**src/rtl/cdb_arbiter_pkg.sv**
```systemverilog
// cdb_arbiter_pkg: shared constants for the common-data-bus arbiter.
//   DataWidth     - result value / PC width
//   ROBIDBus      - ROB tag width
//   CDBFifoDepth  - entries per source FIFO
//   CDBSrcALU/LSB - encoding of CDB_src and of the round-robin state
package cdb_arbiter_pkg;

  localparam int DataWidth    = 32;
  localparam int ROBIDBus     = 4;
  localparam int CDBFifoDepth = 4;

  localparam logic True  = 1'b1;
  localparam logic False = 1'b0;

  localparam logic CDBSrcALU = 1'b0;
  localparam logic CDBSrcLSB = 1'b1;

  // Threshold at which a source is told to back off.
  function automatic int stall_level(input int depth, input int margin);
    return depth - margin;
  endfunction

endpackage

```
**src/rtl/cdb_src_fifo.sv**
```systemverilog
// cdb_src_fifo: per-source result FIFO feeding the CDB arbiter.
//   clk, rst   - clock, synchronous active-high reset
//   clr        - synchronous clear (flush); empties the FIFO
//   push, din  - write request and payload; accepted when not full or
//                when a pop happens in the same cycle
//   pop, dout  - pop request and head payload (dout valid when !empty)
//   count      - occupancy, log2(DEPTH)+1 bits
//   empty/full - occupancy flags
// The caller gates push/pop/clr with its own enable; this block only
// decides acceptance.
module cdb_src_fifo
  import cdb_arbiter_pkg::*;
#(
  parameter int WIDTH = 8,
  parameter int DEPTH = CDBFifoDepth
) (
  input  logic                       clk,
  input  logic                       rst,
  input  logic                       clr,
  input  logic                       push,
  input  logic [WIDTH-1:0]           din,
  input  logic                       pop,
  output logic [WIDTH-1:0]           dout,
  output logic [$clog2(DEPTH):0]     count,
  output logic                       empty,
  output logic                       full
);

  localparam int PW = $clog2(DEPTH);
  localparam int CW = PW + 1;

  logic [WIDTH-1:0] mem [DEPTH];
  logic [PW-1:0]    wr_ptr, rd_ptr;
  logic             wr_en, rd_en;

  assign empty = (count == '0);
  assign full  = (count == CW'(DEPTH));
  assign rd_en = pop && !empty;
  // A full FIFO still takes a write when its head leaves this cycle.
  assign wr_en = push && (!full || rd_en);
  assign dout  = mem[rd_ptr];

  always_ff @(posedge clk) begin
    if (rst || clr) begin
      wr_ptr <= '0;
      rd_ptr <= '0;
      count  <= '0;
    end else begin
      // Pointers wrap naturally since DEPTH is a power of two.
      if (wr_en) wr_ptr <= wr_ptr + 1'b1;
      if (rd_en) rd_ptr <= rd_ptr + 1'b1;
      count <= count + CW'(wr_en) - CW'(rd_en);
    end
  end

  always_ff @(posedge clk) begin
    if (wr_en && !rst && !clr) mem[wr_ptr] <= din;
  end

endmodule

```
**src/rtl/cdb_arbiter.sv**
```systemverilog
// cdb_arbiter: round-robin arbiter putting ALU and LSB results onto the CDB.
//   clk, rst            - clock, synchronous active-high reset
//   rdy                 - global enable; all state holds when low
//   ROB_clear           - flush; drops all queued results and same-cycle strobes
//   ALU_*               - ALU result strobe and payload
//   LSB_*               - LSB result strobe and payload
//   RS_stall, LSB_stall - combinational backpressure from registered counts
//   CDB_*               - registered broadcast; jump/target forced 0 for LSB
//   overflow_err        - sticky; a strobe was dropped at a full FIFO
module cdb_arbiter
  import cdb_arbiter_pkg::*;
#(
  parameter int DATA_WIDTH   = DataWidth,
  parameter int ROB_ID_WIDTH = ROBIDBus,
  parameter int FIFO_DEPTH   = CDBFifoDepth,
  parameter int STALL_MARGIN = 2
) (
  input  logic                    clk,
  input  logic                    rst,
  input  logic                    rdy,
  input  logic                    ROB_clear,
  input  logic                    ALU_valid,
  input  logic [ROB_ID_WIDTH-1:0] ALU_ROB_id,
  input  logic [DATA_WIDTH-1:0]   ALU_value,
  input  logic                    ALU_jump,
  input  logic [DATA_WIDTH-1:0]   ALU_target_pc,
  input  logic                    LSB_valid,
  input  logic [ROB_ID_WIDTH-1:0] LSB_ROB_id,
  input  logic [DATA_WIDTH-1:0]   LSB_value,
  output logic                    RS_stall,
  output logic                    LSB_stall,
  output logic                    CDB_valid,
  output logic [ROB_ID_WIDTH-1:0] CDB_ROB_id,
  output logic [DATA_WIDTH-1:0]   CDB_value,
  output logic                    CDB_jump,
  output logic [DATA_WIDTH-1:0]   CDB_target_pc,
  output logic                    CDB_src,
  output logic                    overflow_err
);

  localparam int AW = 2*DATA_WIDTH + ROB_ID_WIDTH + 1;
  localparam int LW = DATA_WIDTH + ROB_ID_WIDTH;
  localparam int CW = $clog2(FIFO_DEPTH) + 1;
  localparam logic [CW-1:0] STALL_AT = CW'(stall_level(FIFO_DEPTH, STALL_MARGIN));

  logic [AW-1:0] alu_din, alu_dout;
  logic [LW-1:0] lsb_din, lsb_dout;
  logic [CW-1:0] alu_count, lsb_count;
  logic          alu_empty, alu_full, lsb_empty, lsb_full;
  logic          alu_push, lsb_push, alu_pop, lsb_pop, fifo_clr;
  logic          gnt_alu, gnt_lsb, last_grant;
  logic          alu_drop, lsb_drop;

  // Payload layout: {jump, target_pc, value, rob_id} / {value, rob_id}.
  assign alu_din = {ALU_jump, ALU_target_pc, ALU_value, ALU_ROB_id};
  assign lsb_din = {LSB_value, LSB_ROB_id};

  // Grant depends only on registered emptiness, so a fresh strobe is never
  // bypassed onto the bus in its arrival cycle.
  assign gnt_alu = !alu_empty && (lsb_empty || last_grant == CDBSrcLSB);
  assign gnt_lsb = !lsb_empty && !gnt_alu;

  assign fifo_clr = rdy && ROB_clear;
  assign alu_pop  = rdy && !ROB_clear && gnt_alu;
  assign lsb_pop  = rdy && !ROB_clear && gnt_lsb;
  assign alu_push = rdy && !ROB_clear && ALU_valid;
  assign lsb_push = rdy && !ROB_clear && LSB_valid;
  assign alu_drop = alu_push && alu_full && !alu_pop;
  assign lsb_drop = lsb_push && lsb_full && !lsb_pop;

  assign RS_stall  = alu_count >= STALL_AT;
  assign LSB_stall = lsb_count >= STALL_AT;

  cdb_src_fifo #(.WIDTH(AW), .DEPTH(FIFO_DEPTH)) u_alu_fifo (
    .clk   (clk),
    .rst   (rst),
    .clr   (fifo_clr),
    .push  (alu_push),
    .din   (alu_din),
    .pop   (alu_pop),
    .dout  (alu_dout),
    .count (alu_count),
    .empty (alu_empty),
    .full  (alu_full)
  );

  cdb_src_fifo #(.WIDTH(LW), .DEPTH(FIFO_DEPTH)) u_lsb_fifo (
    .clk   (clk),
    .rst   (rst),
    .clr   (fifo_clr),
    .push  (lsb_push),
    .din   (lsb_din),
    .pop   (lsb_pop),
    .dout  (lsb_dout),
    .count (lsb_count),
    .empty (lsb_empty),
    .full  (lsb_full)
  );

  always_ff @(posedge clk) begin
    if (rst) begin
      CDB_valid     <= False;
      CDB_ROB_id    <= '0;
      CDB_value     <= '0;
      CDB_jump      <= False;
      CDB_target_pc <= '0;
      CDB_src       <= CDBSrcALU;
      last_grant    <= CDBSrcLSB;
      overflow_err  <= False;
    end else if (rdy) begin
      if (alu_drop || lsb_drop) overflow_err <= True;
      if (ROB_clear) begin
        CDB_valid  <= False;
        last_grant <= CDBSrcLSB;
      end else if (gnt_alu) begin
        CDB_valid     <= True;
        CDB_ROB_id    <= alu_dout[ROB_ID_WIDTH-1:0];
        CDB_value     <= alu_dout[ROB_ID_WIDTH +: DATA_WIDTH];
        CDB_target_pc <= alu_dout[ROB_ID_WIDTH+DATA_WIDTH +: DATA_WIDTH];
        CDB_jump      <= alu_dout[AW-1];
        CDB_src       <= CDBSrcALU;
        last_grant    <= CDBSrcALU;
      end else if (gnt_lsb) begin
        CDB_valid     <= True;
        CDB_ROB_id    <= lsb_dout[ROB_ID_WIDTH-1:0];
        CDB_value     <= lsb_dout[ROB_ID_WIDTH +: DATA_WIDTH];
        CDB_target_pc <= '0;
        CDB_jump      <= False;
        CDB_src       <= CDBSrcLSB;
        last_grant    <= CDBSrcLSB;
      end else begin
        // Idle: only the valid drops, payload fields keep their last value.
        CDB_valid <= False;
      end
    end
  end

endmodule

```
**config.mk**
```make
export PLATFORM = asap7
export DESIGN_NAME = cdb_arbiter
export DESIGN_NICKNAME = d
export VERILOG_FILES = /design/src/rtl/cdb_arbiter_pkg.sv /design/src/rtl/cdb_src_fifo.sv /design/src/rtl/cdb_arbiter.sv
export SDC_FILE = /design/constraint.sdc
export NUM_CORES = 1
export LEC_CHECK = 0
export BUFFER_PORTS_ARGS = -buffer_cell BUFx2_ASAP7_75t_R
export CORE_ASPECT_RATIO = 1.4
export CORE_MARGIN = 1
export CORE_UTILIZATION = 30
export CORNER = BC
export CTS_BUF_LIST = BUFx16f_ASAP7_75t_R
export DETAILED_ROUTE_END_ITERATION = 8
export HOLD_SLACK_MARGIN = 12.0
export PLACE_DENSITY_LB_ADDON = 0.05
export SLEW_MARGIN = 20
export SYNTH_ARGS = -nofsm -noshare
export SYNTH_HDL_FRONTEND = slang
export SYNTH_SLANG_ARGS = --single-unit
export TNS_END_PERCENT = 100
```
**constraint.sdc**
```tcl
# times in ps, capacitances in fF
create_clock -name clk -period 230 [get_ports clk]
set_input_delay 23 -clock clk [delete_from_list [all_inputs] [get_ports clk]]
set_output_delay 23 -clock clk [all_outputs]
set_load 0.5 [all_outputs]
```
# After elaboration in Yosys (flattened, before gate mapping)
# Memories as Yosys holds them, arrays and structs flattened. A register that Yosys moved wholly into a read port is not among the register bits.
# Index checks and enable logic that the tools add are counted.
# op_classes
magnitude_cmp,2
bitwise,1
muxes,22
n_reduce_logical,42
n_eq_ne,2
add_sub_neg,8
# op_table
op,count
$mux W32,4
$logic_and A1 B1 Y1,20
$mux W1,12
$logic_not A1 Y1,10
$add A2 B1 Y2 const B,4
$mux W2,4
$mux W4,2
$add A3 B1 Y3,2
$eq A3 B3 Y1 const B,2
$ge A3 B2 Y1 const B,2
$logic_not A3 Y1,2
$sub A3 B1 Y3,2
$logic_or A1 B1 Y1,5
$reduce_and A2 Y1,2
$reduce_and A3 Y1,1
$reduce_bool A3 Y1,1
$reduce_bool A2 Y1,1
$not A1 Y1,1
# totals
ramBits,420
output_inout_bits,74
wordCells,93
memories,2
reg_bits,87
inputBits,111
# mem_list
name,depth,word_bits,read_ports,rd_clocked_by_memory_dff,wr,line_no,source
u_alu_fifo.mem,4,69,1,1,1,cdb_src_fifo.sv:32,logic [WIDTH-1:0] mem [DEPTH];
u_lsb_fifo.mem,4,36,1,1,1,cdb_src_fifo.sv:32,

# Logic depth before layout (Yosys ltp)
# Gate-level depths: netlist (run 1).
# depth
depth_word,13
ltp_mapped,10

# Cells and area by module
# From an unflattened synthesis (run 1), not the netlist that was laid out.
# unflattened
hier_cells,2903
hier_area_um2,358.726
# by_module_without_submodules
mod,instances,cells_per_inst,seq_area_each_um2,area_each_um2
cdb_src_fifo at u_alu_fifo,1,1505,83.106,195.241
cdb_src_fifo at u_lsb_fifo,1,878,44.615,106.215
cdb_arbiter,1,520,21.287,57.270

# Worst setup path after synthesis (run 1)
# OpenSTA, ideal clock, no wires.
# synth_path
kind,reg2reg
startpoint,register u_lsb_fifo.count[1]
endpoint,register u_alu_fifo.count[2]
n_path_buf,1
slack_ps,-24.7
setup_ps,15.0
t_arrival_ps,239.7
stages_incl_launch_ff,10
cell_sequence,DFFHQNx1 NAND3x1 AO21x1 NOR2x1 BUFx2 NAND2x1 FAx1 XNOR2x2 XNOR2x2 AND2x2
# synth_between
elab_chain_len,9
# synth_rtl
item,line_no,source
"start, declared",cdb_src_fifo.sv:24,"output logic [$clog2(DEPTH):0] count,"
"start signal, assigned",cdb_src_fifo.sv:52,count <= count + CW'(wr_en) - CW'(rd_en);
$logic_not A3 Y1 (*),cdb_src_fifo.sv:36,assign empty = (count == '0);
$logic_or A1 B1 Y1 (*),cdb_arbiter.sv:60,assign gnt_alu = !alu_empty && (lsb_empty || last_grant == CDBSrcLSB);
$logic_and A1 B1 Y1 (*),cdb_arbiter.sv:60,
$logic_and A1 B1 Y1 (*),cdb_arbiter.sv:64,assign alu_pop = rdy && !ROB_clear && gnt_alu;
$logic_and A1 B1 Y1 (*),cdb_src_fifo.sv:38,assign rd_en = pop && !empty;
$logic_or A1 B1 Y1,cdb_src_fifo.sv:40,assign wr_en = push && (!full || rd_en);
$logic_and A1 B1 Y1,cdb_src_fifo.sv:40,
$add A3 B1 Y3,cdb_src_fifo.sv:52,
$sub A3 B1 Y3 (*),cdb_src_fifo.sv:52,
"end signal, assigned",cdb_src_fifo.sv:52,
"end, declared",cdb_src_fifo.sv:24,
# Mark *: on every way between the ends. The rest lies on a longest branch, timed or not.
# A chain may end at the register's enable or synchronous reset.

# Final worst setup path (run 1)
# layout_path
startpoint,register last_grant
endpoint,register u_lsb_fifo.count[2]
# layout_between
elab_chain_len,10
# layout_rtl
item,line_no,source
"start, declared",cdb_arbiter.sv:51,"logic gnt_alu, gnt_lsb, last_grant;"
"start signal, assigned",cdb_arbiter.sv:108,last_grant <= CDBSrcLSB;
"start signal, assigned",cdb_arbiter.sv:114,last_grant <= CDBSrcLSB;
"start signal, assigned",cdb_arbiter.sv:122,last_grant <= CDBSrcALU;
$logic_or A1 B1 Y1 (*),cdb_arbiter.sv:60,
$logic_and A1 B1 Y1 (*),cdb_arbiter.sv:60,
$logic_not A1 Y1 (*),cdb_arbiter.sv:61,assign gnt_lsb = !lsb_empty && !gnt_alu;
$logic_and A1 B1 Y1 (*),cdb_arbiter.sv:61,
$logic_and A1 B1 Y1 (*),cdb_arbiter.sv:65,assign lsb_pop = rdy && !ROB_clear && gnt_lsb;
$logic_and A1 B1 Y1 (*),cdb_src_fifo.sv:38,
$logic_or A1 B1 Y1,cdb_src_fifo.sv:40,
$logic_and A1 B1 Y1,cdb_src_fifo.sv:40,
$add A3 B1 Y3,cdb_src_fifo.sv:52,
$sub A3 B1 Y3 (*),cdb_src_fifo.sv:52,
# Marks and branches as above.

==> results of run 1 <==
-- sequential cells by signal, indices dropped and copies added (netlist names), 2 cells and up, named ones only --
register / flops
u_alu_fifo.mem: 276
u_lsb_fifo.count: 3
u_alu_fifo.count: 3
u_alu_fifo.rd_ptr: 2
CDB_value: 32
CDB_ROB_id: 4
u_lsb_fifo.wr_ptr: 2
u_lsb_fifo.rd_ptr: 2
CDB_target_pc: 32
u_lsb_fifo.mem: 144
u_alu_fifo.wr_ptr: 2
-- repair_timing --
action                                 in CTS  in global routing
gates resized for setup                     1                 14
endpoints found under the hold margin     429                  0
gates cloned                                0                  2
hold buffers                              506                  0
setup endpoints to repair                  24                186
setup buffers                               0                  4
pin swaps                                   3                 11
-- how the worst max path moves through the flow --
| stage | end | slack, ps | cells after the start |
|---|---|---|---|
| 6_report | u_lsb_fifo.count[2] | 1 | 8 |
| 5_1_grt | u_alu_fifo.mem[3][32] | -5 | 8 |
| 4_1_cts | u_lsb_fifo.count[2] | -2 | 9 |
| 3_5_place_dp | u_alu_fifo.mem[3][43] | -7 | 8 |
| 3_3_place_gp | u_alu_fifo.mem[3][44] | -6 | 8 |
| 2_1_floorplan | u_alu_fifo.count[2] | -10 | 10 |
-- synthesized netlist by cell type --
| master | instances | share of area [%] |
|---|---|---|
| OR5x2 | 1 | 0.039 |
| AO31x2 | 1 | 0.070 |
| FAx1 | 2 | 0.12 |
| XNOR2x2 | 8 | 0.38 |
| OR2x2 | 2 | 0.052 |
| OR4x2 | 1 | 0.035 |
| INVx2 | 1 | 0.017 |
| AND2x2 | 8 | 0.21 |
| OR3x1 | 5 | 0.13 |
| BUFx12f | 7 | 0.55 |
| AND5x1 | 7 | 0.24 |
| XOR2x2 | 3 | 0.14 |
| NOR2x1 | 390 | 10 |
| OA21x2 | 211 | 6.4 |
| BUFx2 | 133 | 2.9 |
| OR4x1 | 2 | 0.061 |
| NAND2x1 | 251 | 6.6 |
| AOI211x1 | 3 | 0.16 |
| AND4x1 | 38 | 1.2 |
| NAND3x1 | 2 | 0.096 |
| BUFx6f | 16 | 0.70 |
| BUFx3 | 24 | 0.63 |
| BUFx4f | 26 | 0.91 |
| OAI21x1 | 1 | 0.035 |
| AO21x1 | 500 | 13 |
| INVx1 | 301 | 3.9 |
| DFFHQNx1 | 511 | 45 |
| OA211x2 | 142 | 5.0 |
| AND3x1 | 12 | 0.31 |
| NAND2x2 | 1 | 0.044 |
| AO32x1 | 36 | 1.3 |
-- cells in the final DEF (no fill, tap or decap), drive strengths merged, types with 7 or more instances in the layout --
cell type	synthesis	layout
XNOR2	8	8
DFFHQN	511	511
AND4	38	38
AND2	8	8
OA211	142	142
AND3	12	12
AO21	500	500
AO32	36	36
AND5	7	7
OA21	211	211
NAND2	252	252
INV	302	319
NOR2	390	390
BUF	206	885
-- cell type report --
cell class / instances / area (um2) / area share [%]
Clock inverter: 18 / 1.49 / 0.363
Clock buffer: 34 / 10.9 / 2.66
Timing Repair Buffer: 851 / 69.4 / 16.9
Tap cell: 366 / 10.7 / 2.60
Multi-Input combinational cell: 1627 / 155 / 37.8
Inverter: 302 / 13.3 / 3.24
Sequential cell: 511 / 149 / 36.4
-- through the flow --
step / total power [uW] / util (%) / setup WS [ps] / instance area [um2]
4_1_cts: 8690 / 36.7 / -1.53 / 408
2_1_floorplan: 5550 / - / -9.84 / 335
5_1_grt: 8880 / 36.9 / -5.14 / 410
6_report: 8610 / 36.9 / 1.49 / 410
3_5_place_dp: 5840 / 32.3 / -6.60 / 359
3_3_place_gp: 5840 / 32.3 / -6.15 / 359
-- report_power, final --
group          switching, uW  leakage, uW  internal (uW)
registers                274       0.0733           3940
logic                    662        0.189           1060
clock network           1280       0.0119           1380
-- metal layers --
layer / wire, um / part of all wire (%) / up-vias
M1: - / - / 10000
M4: 401 / 4.9 / 121
M7: 0 / 0 / -
M2: 3750 / 46 / 13200
M5: 140 / 1.7 / 0
M6: 0 / 0 / 0
M3: 3880 / 47 / 763
-- worst max-delay path: stages (launching register included) --
cell      delay [ps]
DFFHQNx1          44
AO31x2            21
OR4x2             44
NAND2x2           15
NOR2x1            12
FAx1              19
XNOR2x2           28
XNOR2x2           20
AND2x2            15
-- cell families after synthesis --
family | Yosys count | synth area share [%]
compound gates | 894 | 26.0
simple gates | 720 | 19.2
flops | 511 | 44.6
buf+inv | 508 | 9.64
xor+xnor | 11 | 0.528
fa+ha+maj | 2 | 0.122
==> results.py, run 1 <==
metrics = {
    "drt": {
        "dr.pass1.iters": 4,
        "antenna_left": 0,
        "wl_per_cell_um": 2.20,
        "via_count": 24100,
        "drt-vias-per-instance": 6.50,
        "drtIter0Drc": 484,
        "wl_mm": 8.17,
        "drc": 0,
    },
    "timing": {
        "period_needed_ps": 229,
        "slew_headroom_pct": 58.3,
        "timing.hold.ws_ps": 18.3,
        "finalHoldViolCount": 0,
        "timing.final.crit_share_pct": 99.4,
        "worst_slew_pin_slew_ps": 133,
        "finClkSkew_ps": 7.13,
        "drv_slew": 0,
        "finalSetupTns_ps": 0,
        "rsz0062_at_grt": "yes",
        "setup-violations-final": 0,
        "fmax_ghz": 4.38,
    },
    "finish": {
        "final_cells": 3709,
        "nFillCells": 5633,
        "syn_to_final_growth_pct": 22.5,
        "antenna_cells": 0,
        "nets": 3435,
        "layout-drive-gt1-share_pct": 39.0,
    },
    "global_route": {
        "m4_usage_pct": 1.14,
        "grt-ovfl-total": 0,
        "grt_pass1_vias": 22700,
        "grt_usage_pct": 7.67,
        "gr-usage-m2_pct": 19.1,
        "busiest_layer": "M2",
        "grtUsagem3_pct": 15.8,
        "grt_pass1_wl_mm": 12.5,
        "grt_max_degree": 70,
    },
    "yosys": {
        "synth_cell_types": 31,
        "syn_nets": 2759,
        "synth_cells": 2646,
        "ys.warnings.count": 1,
        "yosys_register_bits": 511,
        "syn_area_um2": 334,
        "yosysSeqAreaShare_pct": 44.6,
        "syn_area_per_cell_um2": 0.126,
    },
    "clock_tree": {
        "clkLatencyLatePin_ps": 66,
        "numCtsBuffers": 29,
        "cts-htree-levels": 1,
        "clock_path_buffers": 3,
        "cts_tree": "done",
        "cts_sinks": 511,
        "root_buffer": "BUFx16f",
        "path_clk_slew_ps": 16,
    },
    "critical_path": {
        "crit_path_start": "last_grant",
        "r2r_setup_slack_ps": 1,
        "rr_startpoint": "last_grant",
        "worstSetupPathType": "flip-flop to flip-flop",
        "cp.arrival_ps": 285,
        "r2r_cells": 8,
        "crit_fanout": 7,
        "worst_setup_path_start_kind": "flip-flop",
        "critPathRequiredTime_ps": 287,
        "end_kind": "flip-flop",
        "worstReg2RegEnd": "u_lsb_fifo.count[2]",
    },
    "floorplan": {
        "initial_utilization_pct": 30.1,
        "die_area_mm2": 0.00125,
        "ios": 185,
        "core-area_mm2": 0.00111,
        "die_x_um": 30.2,
        "die_h_um": 41.5,
        "row_count": 146,
    },
    "placed_design": {
        "port_buffers": 184,
        "globalplace.congestion": 0.550,
        "dp_hpwl_mm": 5.59,
        "dp_cells": 3145,
    },
    "hold_path": {
        "hold_path_end": "u_alu_fifo.mem[0][21]",
        "hold_path.class": "input pin to flip-flop",
        "hp-start": "ALU_value[17]",
        "worstHoldPathCells": 5,
    },
    "status": {
        "status": "complete, no violations",
    },
    "power": {
        "power_density_mw_per_mm2": 21000,
        "leakagePower_uw": 0.275,
        "max-vdd-ir-drop_mv": 8.21,
    },
    "run": {
        "cap_violations": 0,
    },
}
Note: power is estimated with default switching activity, not from simulation.
==> run 2: changes to the inputs <==
- CORE_UTILIZATION: 30 -> 31
==> results.py, run 2 (same netlist as run 1, synthesis figures left out) <==
metrics = {
    "clock_tree": {
        "cts_tree": "done",
        "clkLatencyLatePin_ps": 69,
        "path_clk_slew_ps": 17,
        "clock_path_buffers": 3,
        "cts-htree-levels": 1,
        "cts_sinks": 511,
        "root_buffer": "BUFx16f",
        "numCtsBuffers": 28,
    },
    "timing": {
        "setup-violations-final": 45,
        "finalSetupTns_ps": -145,
        "drv_slew": 0,
        "fmax_ghz": 4.22,
        "finClkSkew_ps": 11.2,
        "fin_ws_ps": -7.01,
        "finalHoldViolCount": 0,
        "timing.final.crit_share_pct": 103,
        "slew_headroom_pct": 56.8,
        "worst_slew_pin_slew_ps": 138,
        "rsz0062_at_grt": "yes",
        "timing.hold.ws_ps": 18.0,
        "period_needed_ps": 237,
    },
    "critical_path": {
        "path_cells": "AO31x2, OR4x2, BUFx3, BUFx6f, AND4x1, AO21x1",
        "path_buf_inv": 2,
        "cp.arrival_ps": 298,
        "rr_startpoint": "last_grant",
        "worst_setup_path_start_kind": "flip-flop",
        "r2r_cells": 6,
        "r2r_setup_slack_ps": -7,
        "critPathMaxStageDelay_ps": 52,
        "crit_slowest_cell": "DFFHQNx2",
        "worstSetupPathType": "flip-flop to flip-flop",
        "crit_fanout": 37,
        "worstReg2RegEnd": "u_lsb_fifo.mem[3][27]",
        "critPathRequiredTime_ps": 291,
        "cpLargestDelayFamily": "simple AND/OR/NAND/NOR gates",
        "end_kind": "flip-flop",
    },
    "floorplan": {
        "row_count": 143,
        "initial_utilization_pct": 31.3,
        "die_area_mm2": 0.00122,
        "ios": 185,
        "die_h_um": 40.9,
        "core-area_mm2": 0.00107,
        "die_x_um": 29.8,
    },
    "global_route": {
        "grt_usage_pct": 7.79,
        "grt_max_degree": 73,
        "grt-ovfl-total": 0,
        "grt_pass1_vias": 22400,
        "grt_pass1_wl_mm": 12.3,
    },
    "finish": {
        "nets": 3432,
        "syn_to_final_growth_pct": 22.5,
        "antenna_cells": 0,
        "layout-drive-gt1-share_pct": 39.0,
        "top_regs": "u_alu_fifo.mem: 276 flops, u_lsb_fifo.mem: 144 flops",
        "nFillCells": 5414,
        "final_common_cell": "BUFx2",
        "largest-register": "u_alu_fifo.mem",
        "largest_register_ffs": 276,
        "layout_common_cells": "BUFx2 (685), DFFHQNx1 (504), AO21x1 (500), NOR2x1 (389), INVx1 (306)",
    },
    "status": {
        "status": "complete, but fails checks",
        "failed_checks": "setup timing",
    },
    "drt": {
        "drt-vias-per-instance": 6.47,
        "wl_mm": 8.10,
        "via_count": 23900,
        "drc": 0,
        "wl_per_cell_um": 2.19,
        "drtIter0Drc": 409,
        "dr.pass1.iters": 4,
        "antenna_left": 0,
    },
    "power": {
        "max-vdd-ir-drop_mv": 8.43,
        "leakagePower_uw": 0.276,
        "power_density_mw_per_mm2": 20600,
        "total_power_uw": 8440,
    },
    "placed_design": {
        "globalplace.congestion": 0.542,
        "port_buffers": 184,
        "dp_hpwl_mm": 5.41,
    },
    "hold_path": {
        "worstHoldPathCells": 6,
        "hold_path_end": "last_grant",
        "hold_path.class": "input pin to flip-flop",
        "hp-start": "rdy",
    },
    "run": {
        "cap_violations": 0,
    },
}
-- run 2: changes by cell type in the layout (fill, tap and decap cells not counted), sizes merged --
cell  previous run  this run
BUF            885       880
INV            319       321
-- run 2: layout make-up --
cell class,instances,area [um2],area share [%]
Multi-Input combinational cell,1627,155,37.9
Sequential cell,511,149,36.4
Timing Repair Buffer,849,70.1,17.1
Inverter,302,13.3,3.24
Tap cell,358,10.4,2.55
Clock buffer,31,9.94,2.43
Clock inverter,20,1.43,0.349
-- run 2: how the worst max path moves through the flow --
stage                        start               endpoint  slack (ps)  depth (start not counted)
2_1_floorplan  u_alu_fifo.count[1]    u_alu_fifo.count[2]         -10                         10
3_3_place_gp   u_lsb_fifo.count[0]   u_alu_fifo.mem[1][9]          -4                          8
3_5_place_dp   u_lsb_fifo.count[0]  u_alu_fifo.mem[3][37]          -3                          8
4_1_cts                 last_grant    u_lsb_fifo.count[2]          -3                          8
5_1_grt        u_lsb_fifo.count[0]  u_alu_fifo.mem[3][37]          -9                          8
6_report                last_grant  u_lsb_fifo.mem[3][27]          -7                          6
-- run 2: where the power goes --
group          total [uW]  switching (uW)  leakage [uW]  internal [uW]
clock network        2510            1250        0.0108           1270
registers            4220             275        0.0733           3940
logic                1710             658         0.192           1060
-- run 2: repair_timing --
| action | CTS | global route |
|---|---|---|
| cloned | 0 | 5 |
| resized for setup | 4 | 28 |
| hold buffers | 501 | 0 |
| setup buffers | 1 | 9 |
| endpoints found under the setup margin | 21 | 212 |
| endpoints found under the hold margin | 429 | 0 |
| pin swaps | 3 | 7 |
-- run 2: worst reg2reg max path: cells and delay by family, from the launching register on --
kind	cells	stage delay [ps]
AOI/OAI and AO/OA	2	37
and+or+nand+nor	2	104
buffers and inverters	2	35
DFF	1	52
-- run 2: per-stage QoR --
stage	util [%]	instance area (um2)	setup slack (ps)	cells
after global routing	38.3	409	-9.25	3698
after global placement	33.5	358	-4.24	3131
final	38.3	409	-7.01	3698
after detailed placement	33.5	358	-3.33	3131
after floorplan	-	335	-9.84	2646
after CTS	38.0	406	-2.61	3684
-- run 2: routing by layer --
metal  GRT usage (%)  routed length (um)  up-vias
M1                 -                   -    10000
M2              19.7                3770    13100
M3              15.8                3810      729
M4              1.19                 392      105
M5              1.09                 124        0
M6                 0                   0        0
M7                 0                   0        -
==> run 3: changes to the inputs <==
- BUFFER_PORTS_ARGS: -buffer_cell BUFx2_ASAP7_75t_R -> -buffer_cell BUFx4_ASAP7_75t_R
- CORE_MARGIN: 1 -> 2.5
==> results.py, run 3 (same netlist as run 1, synthesis figures left out) <==
metrics = {
    "drt": {
        "drc": 0,
        "wl_mm": 8.41,
        "drtIter0Drc": 475,
        "antenna_left": 0,
        "drt-vias-per-instance": 6.57,
        "dr.pass1.iters": 4,
        "wl_per_cell_um": 2.29,
        "via_count": 24100,
    },
    "timing": {
        "finalHoldViolCount": 0,
        "fin_ws_ps": 2.23,
        "worst_slew_pin_slew_ps": 132,
        "rsz0062_at_grt": "yes",
        "slew_headroom_pct": 58.6,
        "timing.final.crit_share_pct": 99.0,
        "timing.hold.ws_ps": 18.4,
        "drv_slew": 0,
        "fmax_ghz": 4.39,
        "finClkSkew_ps": 8.35,
        "period_needed_ps": 228,
        "setup-violations-final": 0,
    },
    "finish": {
        "final_cells": 3669,
        "syn_to_final_growth_pct": 23.8,
        "layout_common_cells": "DFFHQNx1 (503), AO21x1 (499), BUFx2 (462), NOR2x1 (387), INVx1 (301)",
        "largest-register": "u_alu_fifo.mem",
        "nets": 3403,
        "largest_register_ffs": 276,
        "multi_input_area_um2": 155,
        "final_cell_area_um2": 414,
        "final_util_pct": 38.7,
        "layout-drive-gt1-share_pct": 38.7,
        "antenna_cells": 0,
        "seqCellArea_um2": 149,
        "nFillCells": 5440,
        "top_regs": "u_alu_fifo.mem: 276 flops, u_lsb_fifo.mem: 144 flops",
        "final_common_cell": "DFFHQNx1",
    },
    "critical_path": {
        "worstReg2RegEnd": "u_alu_fifo.mem[3][17]",
        "crit_path_start": "u_alu_fifo.count[2]",
        "cp-endpoint": "u_alu_fifo.mem[3][17]",
        "path_buf_inv": 4,
        "crit_slowest_cell": "OR5x2",
        "critPathMaxStageDelay_ps": 52,
        "end_kind": "flip-flop",
        "critPathRequiredTime_ps": 285,
        "r2r_setup_slack_ps": 2,
        "cp.arrival_ps": 283,
        "rr_startpoint": "u_alu_fifo.count[2]",
        "worstSetupPathType": "flip-flop to flip-flop",
        "cpLargestDelayFamily": "simple AND/OR/NAND/NOR gates",
        "r2r_cells": 8,
        "worst_setup_path_start_kind": "flip-flop",
        "path_cells": "BUFx3, INVx2, AND5x2, OR5x2, BUFx4f, BUFx6f, NAND2x1, OA21x2",
        "crit_fanout": 12,
        "crit_cells": 8,
    },
    "power": {
        "power_frac_seq_pct": 49.1,
        "power_density_mw_per_mm2": 20700,
        "p_comb_share_pct": 20.5,
        "p_int_uw": 6380,
        "max-vdd-ir-drop_mv": 8.37,
        "p_sw_share_pct": 25.7,
        "clkPwrFrac_pct": 30.4,
        "leakagePower_uw": 0.284,
        "p_sw_uw": 2200,
    },
    "placed_design": {
        "port_buffers": 184,
        "globalplace.congestion": 0.544,
        "post_dp_cell_area_um2": 364,
        "dp_hpwl_mm": 5.78,
        "dp_cells": 3139,
        "pre_cts_ws_ps": -9.41,
    },
    "floorplan": {
        "initial_utilization_pct": 31.3,
        "core-area_mm2": 0.00107,
        "die_h_um": 43.9,
        "row_count": 143,
        "die_area_mm2": 0.00144,
        "die_x_um": 32.8,
        "ios": 185,
    },
    "clock_tree": {
        "cts_tree": "done",
        "numCtsBuffers": 28,
        "cts-htree-levels": 1,
        "path_clk_slew_ps": 16,
        "clock_path_buffers": 3,
        "cts_sinks": 511,
        "clkLatencyLatePin_ps": 68,
        "root_buffer": "BUFx16f",
    },
    "global_route": {
        "grt_max_degree": 73,
        "grt_pass1_vias": 22400,
        "grt-ovfl-total": 0,
        "grt_usage_pct": 6.79,
        "grt_pass1_wl_mm": 12.6,
    },
    "status": {
        "status": "complete, no violations",
    },
    "hold_path": {
        "hold_path.class": "input pin to flip-flop",
    },
    "run": {
        "cap_violations": 0,
    },
}
## run 3: cell types whose count changed in the layout (fill, tap and decap cells not counted), sizes merged
| cell | change |
|---|---|
| INV | -1 |
| BUF | -27 |
| CKINVDC | -1 |
## run 3: repair_timing
action                                 4_1_cts  5_1_grt
endpoints found under the hold margin      428        0
cloned                                       0        5
hold buffers                               462        0
resized for setup                           12       42
pin swaps                                    5       11
setup buffers                                5        7
setup endpoints to repair                   49      223
## run 3: power by group through the flow
stage          combinational, uW  sequential (uW)  clock, uW
2_1_floorplan               1230             4310          0
3_3_place_gp                1550             4330          0
3_5_place_dp                1560             4330          0
4_1_cts                     1760             4220       2660
5_1_grt                     1860             4230       2750
6_report                    1760             4220       2610
## run 3: worst min-delay path by stage
| stage | depth (start not counted) | slack [ps] | startpoint | to |
|---|---|---|---|---|
| after floorplan | 1 | 18 | rst | CDB_src |
| after global placement | 1 | 41 | CDB_src | CDB_src |
| after detailed placement | 1 | 43 | CDB_src | CDB_src |
| after CTS | 6 | 12 | ALU_target_pc[13] | u_alu_fifo.mem[0][49] |
| after global routing | 5 | 18 | ALU_value[11] | u_alu_fifo.mem[0][15] |
| final | 5 | 18 | ALU_value[11] | u_alu_fifo.mem[0][15] |
## run 3: metal layers
layer / vias to the layer above / global-route usage, % / wire length (um)
M1: 9969 / - / -
M2: 13200 / 16.8 / 3870
M3: 777 / 13.5 / 3860
M4: 116 / 1.59 / 526
M5: 0 / 1.00 / 156
M6: 0 / 0 / 0
M7: - / 0 / 0
## run 3: worst min-delay path, cell delays in order
cell and delay [ps]:
BUFx2 11, BUFx2 13, BUFx4 17, BUFx2 15, AO21x1 15
## run 3: layout make-up
type | count | area share [%]
clock buffers | 33 | 2.56
clock inverters | 18 | 0.285
inverters | 302 | 3.21
multi-input cells | 1627 | 37.6
flip-flops and latches | 511 | 36.0
well taps | 358 | 2.52
repair buffers | 820 | 17.8
## run 3: metrics by stage
step                      setup TNS (ps)  power [uW]
final                                  0        8580
after global routing                -158        8840
after CTS                              0        8640
after detailed placement            -396        5890
after global placement              -378        5890
after floorplan                    -13.3        5550
